--- src/rtl/game_sequencer.sv ---
// rtl/game_sequencer.sv - opcode/done sequencer feeding game_plate (keys, gravity, lock sequence, line count)
// Optional score output is enabled with GAME_SEQ_SCORE_EN.
module game_sequencer #(
  parameter int height_p      = 20,
  parameter int grav_width_p  = 24,
  parameter int lines_width_p = 16
) (
  input  logic                        clk_i,
  input  logic                        reset_n_i,
  input  logic                        start_i,
  input  logic                        key_left_i,
  input  logic                        key_right_i,
  input  logic                        key_down_i,
  input  logic                        key_rot_i,
  input  logic [grav_width_p-1:0]     gravity_period_i,
  output logic [2:0]                  opcode_o,
  output logic                        opcode_v_o,
  input  logic                        done_i,
  input  logic                        down_blocked_i,
  input  logic                        lose_i,
  input  logic [$clog2(height_p)-1:0] line_elim_i,
  input  logic                        line_elim_v_i,
  output logic                        busy_o,
  output logic                        playing_o,
  output logic                        game_over_o,
  output logic [lines_width_p-1:0]    lines_total_o
`ifdef GAME_SEQ_SCORE_EN
  ,
  output logic [23:0]                 score_o
`endif
);

  localparam int lines_sum_w_lp = lines_width_p + 1;
  localparam logic [grav_width_p-1:0] grav_one_lp = grav_width_p'(1);

  typedef enum logic [2:0] {
    eNop = 3'd0, eNew = 3'd1, eMoveLeft = 3'd2, eMoveRight = 3'd3,
    eMoveDown = 3'd4, eRotate = 3'd5, eCommit = 3'd6, eCheck = 3'd7
  } opcode_e;
  typedef enum logic [2:0] {eIdle, eSel, eWait, eGap, eLost} state_e;
  typedef enum logic [1:0] {eLockNone, eLockCommit, eLockCheck, eLockNew} lock_e;

  state_e  state_q, state_d;
  lock_e   lock_q, lock_d;
  opcode_e opcode_q, opcode_d;
  logic    opcode_v_q, opcode_v_d;

  logic grav_pend_q, down_pend_q, left_pend_q, right_pend_q, rot_pend_q;
  logic grav_pend_d, down_pend_d, left_pend_d, right_pend_d, rot_pend_d;
  logic issue_grav, issue_down, issue_left, issue_right, issue_rot;
  logic new_game, playing, grav_run, grav_tick;

  logic [grav_width_p-1:0]   grav_cnt_q, grav_cnt_d;
  logic [lines_width_p-1:0]  lines_q, lines_d;
  logic [lines_sum_w_lp-1:0] lines_sum;

  assign playing  = (state_q == eSel) || (state_q == eWait) || (state_q == eGap);
  assign grav_run = playing && (lock_q == eLockNone);

  always_comb begin
    state_d     = state_q;
    lock_d      = lock_q;
    opcode_d    = opcode_q;
    opcode_v_d  = 1'b0;
    new_game    = 1'b0;
    issue_grav  = 1'b0;
    issue_down  = 1'b0;
    issue_left  = 1'b0;
    issue_right = 1'b0;
    issue_rot   = 1'b0;
    case (state_q)
      eIdle, eLost: begin
        if (start_i) begin
          new_game   = 1'b1;
          state_d    = eWait;
          opcode_d   = eNew;
          opcode_v_d = 1'b1;
          lock_d     = eLockNone;
        end
      end
      eSel: begin
        if (lose_i) begin
          state_d = eLost;
        end else begin
          opcode_v_d = 1'b1;
          state_d    = eWait;
          // A lock step outranks everything; keys stay pending behind it.
          if (lock_q != eLockNone) begin
            case (lock_q)
              eLockCommit: opcode_d = eCommit;
              eLockCheck:  opcode_d = eCheck;
              default:     opcode_d = eNew;
            endcase
          end else if (grav_pend_q) begin
            opcode_d   = eMoveDown;
            issue_grav = 1'b1;
          end else if (down_pend_q) begin
            opcode_d   = eMoveDown;
            issue_down = 1'b1;
          end else if (left_pend_q) begin
            opcode_d   = eMoveLeft;
            issue_left = 1'b1;
          end else if (right_pend_q) begin
            opcode_d    = eMoveRight;
            issue_right = 1'b1;
          end else if (rot_pend_q) begin
            opcode_d  = eRotate;
            issue_rot = 1'b1;
          end else begin
            opcode_v_d = 1'b0;
            state_d    = eSel;
          end
        end
      end
      eWait: begin
        if (lose_i) begin
          state_d = eLost;
        end else if (done_i) begin
          state_d = eGap;
          case (opcode_q)
            eMoveDown: if (down_blocked_i) lock_d = eLockCommit;
            eCommit:   lock_d = eLockCheck;
            eCheck:    lock_d = eLockNew;
            eNew:      lock_d = eLockNone;
            default:   lock_d = lock_q;
          endcase
        end
      end
      eGap:    state_d = lose_i ? eLost : eSel;
      default: state_d = eIdle;
    endcase
  end

  // A period change below the running count restarts the count without a tick.
  always_comb begin
    grav_tick  = 1'b0;
    grav_cnt_d = grav_cnt_q;
    if (new_game) begin
      grav_cnt_d = '0;
    end else if (grav_run) begin
      if (gravity_period_i == '0) begin
        grav_cnt_d = '0;
      end else if (grav_cnt_q == gravity_period_i - grav_one_lp) begin
        grav_tick  = 1'b1;
        grav_cnt_d = '0;
      end else if (grav_cnt_q >= gravity_period_i) begin
        grav_cnt_d = '0;
      end else begin
        grav_cnt_d = grav_cnt_q + grav_one_lp;
      end
    end
  end

  always_comb begin
    grav_pend_d  = (grav_pend_q  & ~issue_grav)  | grav_tick;
    down_pend_d  = (down_pend_q  & ~issue_down)  | (key_down_i  & playing);
    left_pend_d  = (left_pend_q  & ~issue_left)  | (key_left_i  & playing);
    right_pend_d = (right_pend_q & ~issue_right) | (key_right_i & playing);
    rot_pend_d   = (rot_pend_q   & ~issue_rot)   | (key_rot_i   & playing);
    if (new_game) begin
      grav_pend_d  = 1'b0;
      down_pend_d  = 1'b0;
      left_pend_d  = 1'b0;
      right_pend_d = 1'b0;
      rot_pend_d   = 1'b0;
    end
  end

  assign lines_sum = {1'b0, lines_q} + lines_sum_w_lp'(line_elim_i);

  always_comb begin
    lines_d = lines_q;
    if (new_game) begin
      lines_d = '0;
    end else if (line_elim_v_i) begin
      lines_d = lines_sum[lines_width_p] ? '1 : lines_sum[lines_width_p-1:0];
    end
  end

  always_ff @(posedge clk_i or negedge reset_n_i) begin
    if (!reset_n_i) begin
      state_q      <= eIdle;
      lock_q       <= eLockNone;
      opcode_q     <= eNop;
      opcode_v_q   <= 1'b0;
      grav_pend_q  <= 1'b0;
      down_pend_q  <= 1'b0;
      left_pend_q  <= 1'b0;
      right_pend_q <= 1'b0;
      rot_pend_q   <= 1'b0;
      grav_cnt_q   <= '0;
      lines_q      <= '0;
    end else begin
      state_q      <= state_d;
      lock_q       <= lock_d;
      opcode_q     <= opcode_d;
      opcode_v_q   <= opcode_v_d;
      grav_pend_q  <= grav_pend_d;
      down_pend_q  <= down_pend_d;
      left_pend_q  <= left_pend_d;
      right_pend_q <= right_pend_d;
      rot_pend_q   <= rot_pend_d;
      grav_cnt_q   <= grav_cnt_d;
      lines_q      <= lines_d;
    end
  end

`ifdef GAME_SEQ_SCORE_EN
  localparam int elim_w_lp = $clog2(height_p);

  logic [23:0] score_q, score_d;
  logic [10:0] points;
  logic [24:0] score_sum;

  always_comb begin
    points = 11'd0;
    if (line_elim_i >= elim_w_lp'(4)) begin
      points = 11'd1200;
    end else begin
      case (line_elim_i[1:0])
        2'd0:    points = 11'd0;
        2'd1:    points = 11'd40;
        2'd2:    points = 11'd100;
        default: points = 11'd300;
      endcase
    end
  end

  assign score_sum = {1'b0, score_q} + 25'(points);

  always_comb begin
    score_d = score_q;
    if (new_game) begin
      score_d = '0;
    end else if (line_elim_v_i) begin
      score_d = score_sum[24] ? '1 : score_sum[23:0];
    end
  end

  always_ff @(posedge clk_i or negedge reset_n_i) begin
    if (!reset_n_i) begin
      score_q <= '0;
    end else begin
      score_q <= score_d;
    end
  end

  assign score_o = score_q;
`endif

  assign opcode_o      = opcode_q;
  assign opcode_v_o    = opcode_v_q;
  assign busy_o        = (state_q == eWait);
  assign playing_o     = playing;
  assign game_over_o   = (state_q == eLost);
  assign lines_total_o = lines_q;

endmodule
--- config.mk ---
export PLATFORM = asap7
export DESIGN_NAME = game_sequencer
export DESIGN_NICKNAME = d
export VERILOG_FILES = /design/src/rtl/game_sequencer.sv
export SDC_FILE = /design/constraint.sdc
export NUM_CORES = 1
export LEC_CHECK = 0
export BUFFER_PORTS_ARGS = -buffer_cell BUFx3_ASAP7_75t_R
export CAP_MARGIN = 25
export CORE_MARGIN = 1
export CORE_UTILIZATION = 30
export CORNER = BC
export DETAILED_ROUTE_END_ITERATION = 10
export PLACE_DENSITY_LB_ADDON = 0.08
export SYNTH_ARGS = -nofsm -noshare
export SYNTH_HDL_FRONTEND = slang
export SYNTH_SLANG_ARGS = --single-unit
--- constraint.sdc ---
# times in ps, capacitances in fF
create_clock -name clk_i -period 320 [get_ports clk_i]
set_clock_uncertainty 15 [all_clocks]
set_input_delay 48 -clock clk_i [delete_from_list [all_inputs] [get_ports clk_i]]
set_output_delay 48 -clock clk_i [all_outputs]
set_load 1 [all_outputs]
==> metrics.md, run 1 <==
| Metric | Value |
|---|---|
| Die ar. | 287 um2 |
| Post-CTS Resized | 0 |
| RSZ-0062 raised after global routing | false |
| Req. time, crit path | 339 ps |
| GR Layer Usage M2 | 0.156 |
| Pleak | 0.0464 uW |
| Multi-input logic area | 42.4 um2 |
| DRT iter0 DRCs | 193 |
| Critical path data arrival time | 313 ps |
| Routability Congestion | 0.544 |
| Final std cells w/o fill | 727 |
| CP most frequent cell | OR5x1 |
| IR drop worst, VDD | 0.00390 V |
| First-pass GRT wire length | 2400 um |
| Num Clock Sinks | 54 |
| Fmax | 3.40 GHz |
| Die Span Y | 16.9 um |
| Clock-pin transition on the worst setup and hold timing paths | 24 ps |
| Final wirelength | 1530 um |
| Clock Latency Late Sink | 47 ps |
| Asr flop ratio synth | 1.00 |
| Dominant cells by area after synthesis | DFFASRHQNx1 (31%), XNOR2x2 (6.0%), XOR2x2 (4.8%) |
| Area fraction of the dominant cell type after synthesis | 0.305 |
| Period minus WS final | 294 ps |
| Seq/Total Area, Yosys | 0.305 |
| Drt pass-1 iters | 3 |
| Status | finished, final reports clean |
| Vias | 5,104 |
| Clock buffer depth | 2 |
| Pin count of the biggest net entering global routing | 55 |
| # IOs | 63 |
| Row count | 55 |
| Endpoint class of the critical path | flop |
| Setup ws final | 26.1 ps |
| Primary FF master, synth | DFFASRHQNx1 |
| Layout cell share with drive strength beyond 1 | 0.391 |
| Max Slew Vio Count | 0 |
| CTS tree | built |
| Pre-CTS setup slack | 7.53 ps |
| Initial core utilization | 0.303 |
| Combinational family with the most area after synthesis | simple AND/OR/NAND/NOR gates |
| Final setup violating endpoints | 0 |
| Worst Tran Pin Value | 135 ps |
| Adder-cell area share of the yosys netlist | 0.0218 |
| Mapped Area | 67.0 um2 |
| Hold Crit Depth | 3 |
| Total Routing Usage GR | 0.0653 |
| Total Nets Final | 658 |
| Hold path start | key_down_i |
| Reg2reg end | grav_cnt_q[22] |
| Post-synthesis xor/xnor area fraction | 0.108 |
| Dpl hpwl | 1200 um |
| Crit-path max cell delay | 52 ps |
| Chip width | 16.9 um |
| Setup CP Type | flop to flop |
| Ant. Diodes | 0 |
| Critical Path Slowest Stage Cell | DFFASRHQNx1 |
| Simple-gate share of the synthesized area | 0.335 |
| Fill cell count | 1,112 |
| CP startpoint kind | flop |
| Setup TNS | 0 ps |
| Most used routing layer in global routing | M2 |
| PD cells | 12,800 nW/um2 |
| Fin crit share | 0.919 |
| Routed vias/inst | 7.02 |
| Placeable Area | 221 um2 |
| FF+latch count, synth | 54 |
| WL per Instance | 2.11 um |
| Yosys cell types | 40 |
| H-tree Lvls | 2 |
| CTS buffer count | 5 |
| Reg-to-reg slack, setup | 26 ps |
| Start of the worst register-to-register path | state_q[0] |
| Mean Syn Cell Area | 0.137 um2 |
| Compound-Gate Fraction of Synth Area | 0.168 |
| Final Hold Vio Count | 0 |
| Cells after DPL | 717 |
| M3 GRT Util | 0.128 |
| Vias in the first global route | 4,741 |
| Worst reg2reg path depth | 8 |
| Max-Cap Viols | 0 |
| GR Util M4 | 0.0168 |
| Synth area leader | DFFASRHQNx1 |
| Yosys warnings | 1 |
| DRC | 0 |
| Postcts setup bufs | 0 |
| CP Max Fanout | 4 |
| Syn Inst Count | 491 |
| Crit-path cells | AND2x2, OA31x2, OR5x1, OR5x1, BUFx3, OR4x1, NAND2x1, AND3x4 |
| Max_slew headroom | 0.578 |
| Sequential cell area | 20.5 um2 |
| P&R area growth vs syn | 18.0% |
| Routed Antenna Nets | 0 |
| Root Driver | BUFx4 |
| IO buf count | 62 |
| Hold EP | down_pend_q |
| Worst Hold Class | primary input to flop |
| GRT Residual Overflow | 0 |
| # hold bufs at CTS | 2 |
per-layer routing:
metal  part of all wire  wire [um]
M3                 0.48        738
M2                 0.43        663
M7                    0          0
M5                0.028         43
M4                0.057         87
M6                    0          0
layout by cell type (no fill, tap or decap), types with 22 or more instances in the layout:
cell type,Yosys,routed
AND3x1,25,25
BUFx3,2,88
DFFASRHQNx1,54,54
INVx1,43,43
NAND2x1,34,34
OR2x2,22,22
OR3x1,29,29
OR4x1,25,25
TIEHIx1,1,54
XNOR2x2,25,25
Yosys cell counts, types with 9 or more instances:
cell         count
INVx1           43
XOR2x2          20
AND3x4          11
AND2x2          15
OR4x1           25
NAND2x1         34
AO21x1          21
NOR2x1          14
OR2x2           22
OR5x1           15
OR3x1           29
AND3x1          25
XNOR2x2         25
OA211x2         11
OAI21x1         20
BUFx2           20
OA21x2          10
AOI21x1         12
DFFASRHQNx1     54
AND2x4           9
worst max-delay path by stage:
stage	slack, ps	endpoint	depth (start not counted)	from
2_1_floorplan	11	grav_cnt_q[22]	11	gravity_period_i[5]
3_3_place_gp	9	grav_cnt_q[8]	10	gravity_period_i[2]
3_5_place_dp	8	grav_cnt_q[6]	9	gravity_period_i[2]
4_1_cts	26	grav_cnt_q[22]	8	state_q[0]
5_1_grt	18	grav_cnt_q[22]	8	state_q[0]
6_report	26	grav_cnt_q[22]	8	state_q[0]
through the flow:
stage / total power (uW) / hold WS, ps / utilization / cell area, um2
after floorplan: 753 / 16.1 / - / 69.3
after global routing: 1060 / 1.56 / 0.357 / 79.1
after detailed placement: 884 / 27.9 / 0.353 / 78.2
final: 1010 / 2.47 / 0.357 / 79.1
after CTS: 1020 / 1.43 / 0.357 / 79.1
after global placement: 882 / 28.3 / 0.353 / 78.2
registers in the layout, indices dropped and copies added (netlist names), 2 cells and up:
register	flops
grav_cnt_q	24
lines_total_o	16
lock_q	2
opcode_o	3
state_q	3
power by group:
part / leakage [uW] / total [uW] / internal [uW] / switching [uW]
logic: 0.0402 / 584 / 294 / 291
registers: 0.00562 / 291 / 240 / 50.7
clock network: 0.000560 / 134 / 43.8 / 90.6
final cells by class:
type                            instances  area share
Clock buffer                            5     0.00645
Clock inverter                          3     0.00313
Inverter                               43      0.0238
Multi-Input combinational cell        367       0.536
Sequential cell                        54       0.259
Tap cell                              110      0.0406
Tie cell                               54      0.0299
Timing Repair Buffer                   91       0.101
worst max-delay path: cells and delay by family, from the launching register on:
| family | cells | cell delay (ps) |
|---|---|---|
| and+or+nand+nor | 6 | 173 |
| DFF | 1 | 52 |
| buffers and inverters | 1 | 20 |
| AOI/OAI and AO/OA | 1 | 19 |
logic make-up (layout without fill, tap and decap cells):
family / count (synthesis) / after routing
AOI/OAI and AO/OA: 96 / 96
xor gates and xnor gates: 45 / 45
adders and majority gates: 10 / 10
buffers and inverters: 69 / 142
DFF: 54 / 54
other: 1 / 54
and+or+nand+nor: 216 / 216
(Power assumes the default switching activity.)
==> run 2: changes to the inputs <==
--- a/config.mk
+++ b/config.mk
@@ -8,10 +8,12 @@
 export BUFFER_PORTS_ARGS = -buffer_cell BUFx3_ASAP7_75t_R
 export CAP_MARGIN = 25
 export CORE_MARGIN = 1
-export CORE_UTILIZATION = 30
+export CORE_UTILIZATION = 50
 export CORNER = BC
 export DETAILED_ROUTE_END_ITERATION = 10
 export PLACE_DENSITY_LB_ADDON = 0.08
+export RECOVER_POWER = 100
+export SETUP_SLACK_MARGIN = 20.0
 export SYNTH_ARGS = -nofsm -noshare
 export SYNTH_HDL_FRONTEND = slang
 export SYNTH_SLANG_ARGS = --single-unit
==> run 2 against run 1 <==
Against the previous run: final cell count decreased by 4.4%; power decreased by 0.82%; maximum frequency decreased by 0.90%; first-iteration DRC count decreased by 44%; register-to-register slack got worse by 3 ps; wire length decreased by 14%; core utilization increased by 24 points; hold slack improved by 2.7 ps; worst setup slack got worse by 2.7 ps; global-route usage increased by 2.4 points; clock-buffer cell count increased by 3; critical path type unchanged; critical endpoint is now grav_cnt_q[6]; largest cell class unchanged; largest power group unchanged.
==> metrics.md, run 2 (synthesis results as in run 1) <==
| Metric | Value |
|---|---|
| CP Max Fanout | 16 (was 4) |
| Crit-path cells | XNOR2x2, OR4x1, NOR3x1, OA211x2, OR4x1, AOI22x1, BUFx2, AND3x4 (was AND2x2, OA31x2, OR5x1, OR5x1, BUFx3, OR4x1, NAND2x1, AND3x4) |
| CTS tree | built (unchanged) |
| Commonest cells after routing, fill and taps aside | DFFASRHQNx1 (54), TIEHIx1 (54), BUFx3 (51) (was BUFx3 (88), DFFASRHQNx1 (54), TIEHIx1 (54)) |
| Chip width | 13.6 um (was 16.9 um) |
| Post-layout util | 0.594 (was 0.357) |
| Multi-input logic area | 42.4 um2 (unchanged) |
| Total power | 1000 uW (was 1010 uW) |
| Combinational power share | 0.542 (was 0.579) |
| WL M3 | 679 um (was 738 um) |
| Crit-path max cell delay | 62 ps (was 52 ps) |
| DRT iter0 DRCs | 108 (was 193) |
| # IOs | 63 (unchanged) |
| IO buf count | 62 (unchanged) |
| Pin count of the biggest net entering global routing | 55 (unchanged) |
| Pleak | 0.0447 uW (was 0.0464 uW) |
| Fill cell count | 729 (was 1,112) |
| Max-Cap Viols | 0 (unchanged) |
| Seq pwr share | 0.301 (was 0.288) |
| Minimum hold slack | 5.13 ps (was 2.47 ps) |
| Critical Path Slowest Stage Cell | DFFASRHQNx1 (unchanged) |
| Setup TNS | 0 ps (unchanged) |
| Placeable Area | 130 um2 (was 221 um2) |
| Int Power | 588 uW (was 578 uW) |
| Critical path data arrival time | 314 ps (was 313 ps) |
| CP most frequent cell | OR4x1 (was OR5x1) |
| Clock Latency Late Sink | 46 ps (was 47 ps) |
| Fmax | 3.37 GHz (was 3.40 GHz) |
| Final Hold Vio Count | 0 (unchanged) |
| Dpl hpwl | 1030 um (was 1200 um) |
| RSZ-0062 raised after global routing | false (unchanged) |
| Clock buffer depth | 2 (unchanged) |
| Vias in the first global route | 4,725 (was 4,741) |
| Fin crit share | 0.927 (was 0.919) |
| Row count | 42 (was 55) |
| Sequential cell area | 20.5 um2 (unchanged) |
| Root Driver | BUFx4 (unchanged) |
| Top reg by flops | grav_cnt_q (unchanged) |
| DRC | 0 (unchanged) |
| Sw frac | 0.413 (was 0.428) |
| Routed Antenna Nets | 0 (unchanged) |
| First-pass GRT wire length | 2130 um (was 2400 um) |
| Largest register FFs | 24 (unchanged) |
| CP startpoint kind | flop (unchanged) |
| Setup CP Type | flop to flop (unchanged) |
| M4 wire length | 96 um (was 87 um) |
| Clock power share | 0.158 (was 0.133) |
| Max_slew headroom | 0.401 (was 0.578) |
| Psw | 413 uW (was 432 uW) |
| Ant. Diodes | 0 (unchanged) |
| M2 Routed Length | 481 um (was 663 um) |
| Post-route cell area | 77.5 um2 (was 79.1 um2) |
| Period minus WS final | 297 ps (was 294 ps) |
| Die ar. | 184 um2 (was 287 um2) |
| IR drop worst, VDD | 0.00485 V (was 0.00390 V) |
| Post-CTS Resized | 0 (unchanged) |
| CTS buffer count | 5 (unchanged) |
| Status | finished, final reports clean (unchanged) |
| Req. time, crit path | 337 ps (was 339 ps) |
| Worst Hold Class | primary input to flop (unchanged) |
| WL per Instance | 1.89 um (was 2.11 um) |
| Initial core utilization | 0.514 (was 0.303) |
| PD cells | 12,900 nW/um2 (was 12,800 nW/um2) |
| GRT Residual Overflow | 0 (unchanged) |
| Layout cell share with drive strength beyond 1 | 0.385 (was 0.391) |
| Vias | 5,003 (was 5,104) |
| Routed vias/inst | 7.20 (was 7.02) |
| Final setup violating endpoints | 0 (unchanged) |
| Final wirelength | 1310 um (was 1530 um) |
| Clock-pin transition on the worst setup and hold timing paths | 23 ps (was 24 ps) |
| Worst Tran Pin Value | 192 ps (was 135 ps) |
| Die Span Y | 13.6 um (was 16.9 um) |
| Drt pass-1 iters | 4 (was 3) |
| Total Nets Final | 652 (was 658) |
| Routability Congestion | 0.610 (was 0.544) |
| Total Routing Usage GR | 0.0895 (was 0.0653) |
| Endpoint class of the critical path | flop (unchanged) |
| Post-DP Area | 76.7 um2 (was 78.2 um2) |
| Max Slew Vio Count | 0 (unchanged) |
| Num Clock Sinks | 54 (unchanged) |
| H-tree Lvls | 2 (unchanged) |
| P&R area growth vs syn | 15.6% (was 18.0%) |
==> run 2: routing by layer <==
| layer | up-vias | track usage | share of wire |
|---|---|---|---|
| M1 | 1925 | - | - |
| M2 | 2777 | 0.194 | 0.37 |
| M3 | 246 | 0.191 | 0.52 |
| M4 | 55 | 0.0191 | 0.073 |
| M5 | 0 | 0.0315 | 0.042 |
| M6 | 0 | 0 | 0 |
| M7 | - | 0 | 0 |
==> run 2: path summary, 6_finish.rpt <==
| check | from | endpoint | slack (ps) | cells past startpoint |
|---|---|---|---|---|
| worst max register to register | grav_cnt_q[20] | grav_cnt_q[6] | 23 | 8 |
| worst max-delay path | grav_cnt_q[20] | grav_cnt_q[6] | 23 | 8 |
| worst min register to register | lines_total_o[0] | lines_total_o[0] | 28 | 1 |
| min in group asynchronous | reset_n_i | grav_cnt_q[21] | 16 | 1 |
| max in group asynchronous | reset_n_i | lines_total_o[4] | 229 | 1 |
| worst min-delay path | done_i | state_q[0] | 5 | 2 |
==> run 2: timing repair <==
| item | in CTS | in global routing |
|---|---|---|
| setup endpoints to repair | 0 | 1 |
| endpoints found under the hold margin | 3 | 0 |
| setup buffers | 0 | 1 |
| hold buffers | 3 | 0 |
==> run 2: per-stage QoR <==
step,setup slack [ps],cells
final,23.4,695
after global routing,17.0,695
after CTS,22.7,694
after detailed placement,10.7,683
after global placement,12.5,683
after floorplan,15.1,544
==> run 2: power by group through the flow <==
stage,clock network (uW),registers [uW],logic [uW]
floorplan,0,290,464
global placement,0,307,554
detailed placement,0,308,557
CTS,162,302,560
global route,168,305,568
finish,158,301,543
==> run 2: worst max-delay path, delay by kind of cell (launching register included) <==
family | cells | cell delay, ps
AO/OA/AOI/OAI | 2 | 44
XOR/XNOR | 1 | 30
buffers and inverters | 1 | 37
flip-flops | 1 | 62
AND/OR/NAND/NOR | 4 | 87
==> run 2: cell type report <==
class	count	share of cell area
tap	84	0.0316
clock buffer	8	0.0128
tie	54	0.0305
multi-input combinational	367	0.547
timing repair buffer	85	0.0895
sequential	54	0.264
inverter	43	0.0243
==> run 3: changes to the inputs <==
--- a/config.mk
+++ b/config.mk
@@ -10,6 +10,7 @@
 export CORE_MARGIN = 1
 export CORE_UTILIZATION = 50
 export CORNER = BC
+export CTS_BUF_LIST = BUFx8_ASAP7_75t_R BUFx16f_ASAP7_75t_R
 export DETAILED_ROUTE_END_ITERATION = 10
 export PLACE_DENSITY_LB_ADDON = 0.08
 export RECOVER_POWER = 100
==> run 3 against run 2 <==
Against the previous run: wire length fell by 0.61%; combinational power about the same; critical path depth unchanged; sequential power is essentially flat; non-clock buffer count down 3.
==> metrics.md, run 3 (synthesis results as in run 1) <==
| Metric | Value |
|---|---|
| Status | finished, final reports clean (unchanged) |
| Max_slew headroom | 0.408 (was 0.401) |
| Critical path's top delay family | simple AND/OR/NAND/NOR gates (unchanged) |
| Pre-CTS setup slack | 10.7 ps (unchanged) |
| Vias in the first global route | 4,719 (was 4,725) |
| Crit-path max cell delay | 60 ps (was 62 ps) |
| CTS tree | built (unchanged) |
| Post-CTS Resized | 0 (unchanged) |
| Fin crit share | 0.920 (was 0.927) |
| Clock-pin transition on the worst setup and hold timing paths | 16 ps (was 23 ps) |
| P&R area growth vs syn | 15.6% (about the same) |
| Num Clock Sinks | 54 (unchanged) |
| Layout cell share with drive strength beyond 1 | 0.380 (was 0.385) |
| Post-layout util | 0.594 (about the same) |
| Placeable Area | 130 um2 (unchanged) |
| WL per Instance | 1.88 um (was 1.89 um) |
| Commonest cells after routing, fill and taps aside | DFFASRHQNx1 (54), TIEHIx1 (54), BUFx3 (53) (was DFFASRHQNx1 (54), TIEHIx1 (54), BUFx3 (51)) |
| GRT Residual Overflow | 0 (unchanged) |
| Drt pass-1 iters | 4 (unchanged) |
| CTS buffer count | 5 (unchanged) |
| Worst path depth | 8 (unchanged) |
| Worst reg2reg path depth | 8 (unchanged) |
| Start of the worst register-to-register path | grav_cnt_q[20] (unchanged) |
| Pin count of the biggest net entering global routing | 55 (unchanged) |
| Largest register FFs | 24 (unchanged) |
| Endpoint class of the critical path | flop (unchanged) |
| Critical Path Slowest Stage Cell | DFFASRHQNx1 (unchanged) |
| IR drop worst, VDD | 0.00483 V (was 0.00485 V) |
| Worst Tran Pin Value | 190 ps (was 192 ps) |
| Max Slew Vio Count | 0 (unchanged) |
| Reg-to-reg slack, setup | 26 ps (was 23 ps) |
| Top reg by flops | grav_cnt_q (unchanged) |
| Initial core utilization | 0.514 (unchanged) |
| First-pass GRT wire length | 2120 um (was 2130 um) |
| Die Span Y | 13.6 um (unchanged) |
| Minimum hold slack | 8.06 ps (was 5.13 ps) |
| H-tree Lvls | 2 (unchanged) |
| Ant. Diodes | 0 (unchanged) |
| Sequential cell area | 20.5 um2 (unchanged) |
| DRT iter0 DRCs | 103 (was 108) |
| Total Routing Usage GR | 0.0892 (was 0.0895) |
| Fill cell count | 731 (was 729) |
| RSZ-0062 raised after global routing | false (unchanged) |
| CP most frequent cell | OR4x1 (unchanged) |
| Final Hold Vio Count | 0 (unchanged) |
| Row count | 42 (unchanged) |
| Max-Cap Viols | 0 (unchanged) |
| Final wirelength | 1300 um (was 1310 um) |
| Worst Hold Class | primary input to flop (unchanged) |
| Worst Path Buf+Inv | 1 (unchanged) |
| Vias | 4,953 (was 5,003) |
| Root Driver | BUFx8 (was BUFx4) |
| Critical path data arrival time | 304 ps (was 314 ps) |
| IO buf count | 62 (unchanged) |
| CP Max Fanout | 16 (unchanged) |
| Die ar. | 184 um2 (unchanged) |
| Final setup violating endpoints | 0 (unchanged) |
| Pleak | 0.0447 uW (about the same) |
| PD cells | 13,100 nW/um2 (was 12,900 nW/um2) |
| Period minus WS final | 294 ps (was 297 ps) |
| Setup CP Type | flop to flop (unchanged) |
| DRC | 0 (unchanged) |
| Routed vias/inst | 7.16 (was 7.20) |
| Req. time, crit path | 330 ps (was 337 ps) |
| Routed Antenna Nets | 0 (unchanged) |
| Fmax | 3.40 GHz (was 3.37 GHz) |
| # IOs | 63 (unchanged) |
| Clock Latency Late Sink | 40 ps (was 46 ps) |
| Crit path to | grav_cnt_q[6] (unchanged) |
| Dpl hpwl | 1030 um (unchanged) |
| Setup ws final | 25.7 ps (was 23.4 ps) |
| Reg2reg end | grav_cnt_q[6] (unchanged) |
| Crit-path cells | XNOR2x2, OR4x1, NOR3x1, OA211x2, OR4x1, AOI22x1, BUFx2, AND3x4 (unchanged) |
| Setup TNS | 0 ps (unchanged) |
| Total Nets Final | 649 (was 652) |
| Clock buffer depth | 2 (unchanged) |
| CP startpoint kind | flop (unchanged) |
| Multi-input logic area | 42.4 um2 (unchanged) |
| Routability Congestion | 0.610 (unchanged) |
| Crit path launch | grav_cnt_q[20] (unchanged) |
| Hold path start | key_right_i (was done_i) |
| Chip width | 13.6 um (unchanged) |
-- run 3: worst min-delay path by stage --
stage / end / slack [ps] / depth (start not counted)
after floorplan: down_pend_q / 16 / 0
after global routing: right_pend_q / 8 / 3
final: right_pend_q / 8 / 3
after CTS: down_pend_q / 8 / 3
after detailed placement: lines_total_o[0] / 28 / 1
after global placement: lines_total_o[0] / 28 / 1
-- run 3: final cells by class --
| cell class | count | share of cell area |
|---|---|---|
| Multi-Input combinational cell | 367 | 0.547 |
| Clock buffer | 6 | 0.0135 |
| Tie cell | 54 | 0.0305 |
| Clock inverter | 2 | 0.00132 |
| Tap cell | 84 | 0.0316 |
| Sequential cell | 54 | 0.264 |
| Inverter | 43 | 0.0243 |
| Timing Repair Buffer | 82 | 0.0871 |
-- run 3: what timing repair did --
| item | 4_1_cts | 5_1_grt |
|---|---|---|
| hold buffers | 0 | 0 |
| setup buffers | 0 | 1 |
| setup endpoints to repair | 0 | 1 |
-- run 3: per-layer routing --
metal	vias up	track usage	wire (um)
M1	1919	-	-
M2	2743	0.194	482
M4	55	0.0185	92
M6	0	0	0
M7	-	0	0
M5	0	0.0317	55
M3	236	0.190	674
-- run 3: worst min-delay path: stages --
cell,delay (ps)
BUFx3,10
NAND2x1,9
AOI21x1,7
-- run 3: stage by stage --
| step | area, um2 | total power [uW] | instances |
|---|---|---|---|
| after floorplan | 69.5 | 754 | 544 |
| after global placement | 76.7 | 860 | 683 |
| after detailed placement | 76.7 | 865 | 683 |
| after CTS | 77.9 | 1040 | 691 |
| after global routing | 77.5 | 1060 | 692 |
| final | 77.5 | 1020 | 692 |
-- run 3: report_power, final --
group / internal (uW) / switching, uW / total (uW) / leakage, uW
combinational: 273 / 271 / 544 / 0.0381
clock: 86.8 / 83.0 / 170 / 0.000962
sequential: 242 / 60.8 / 302 / 0.00562
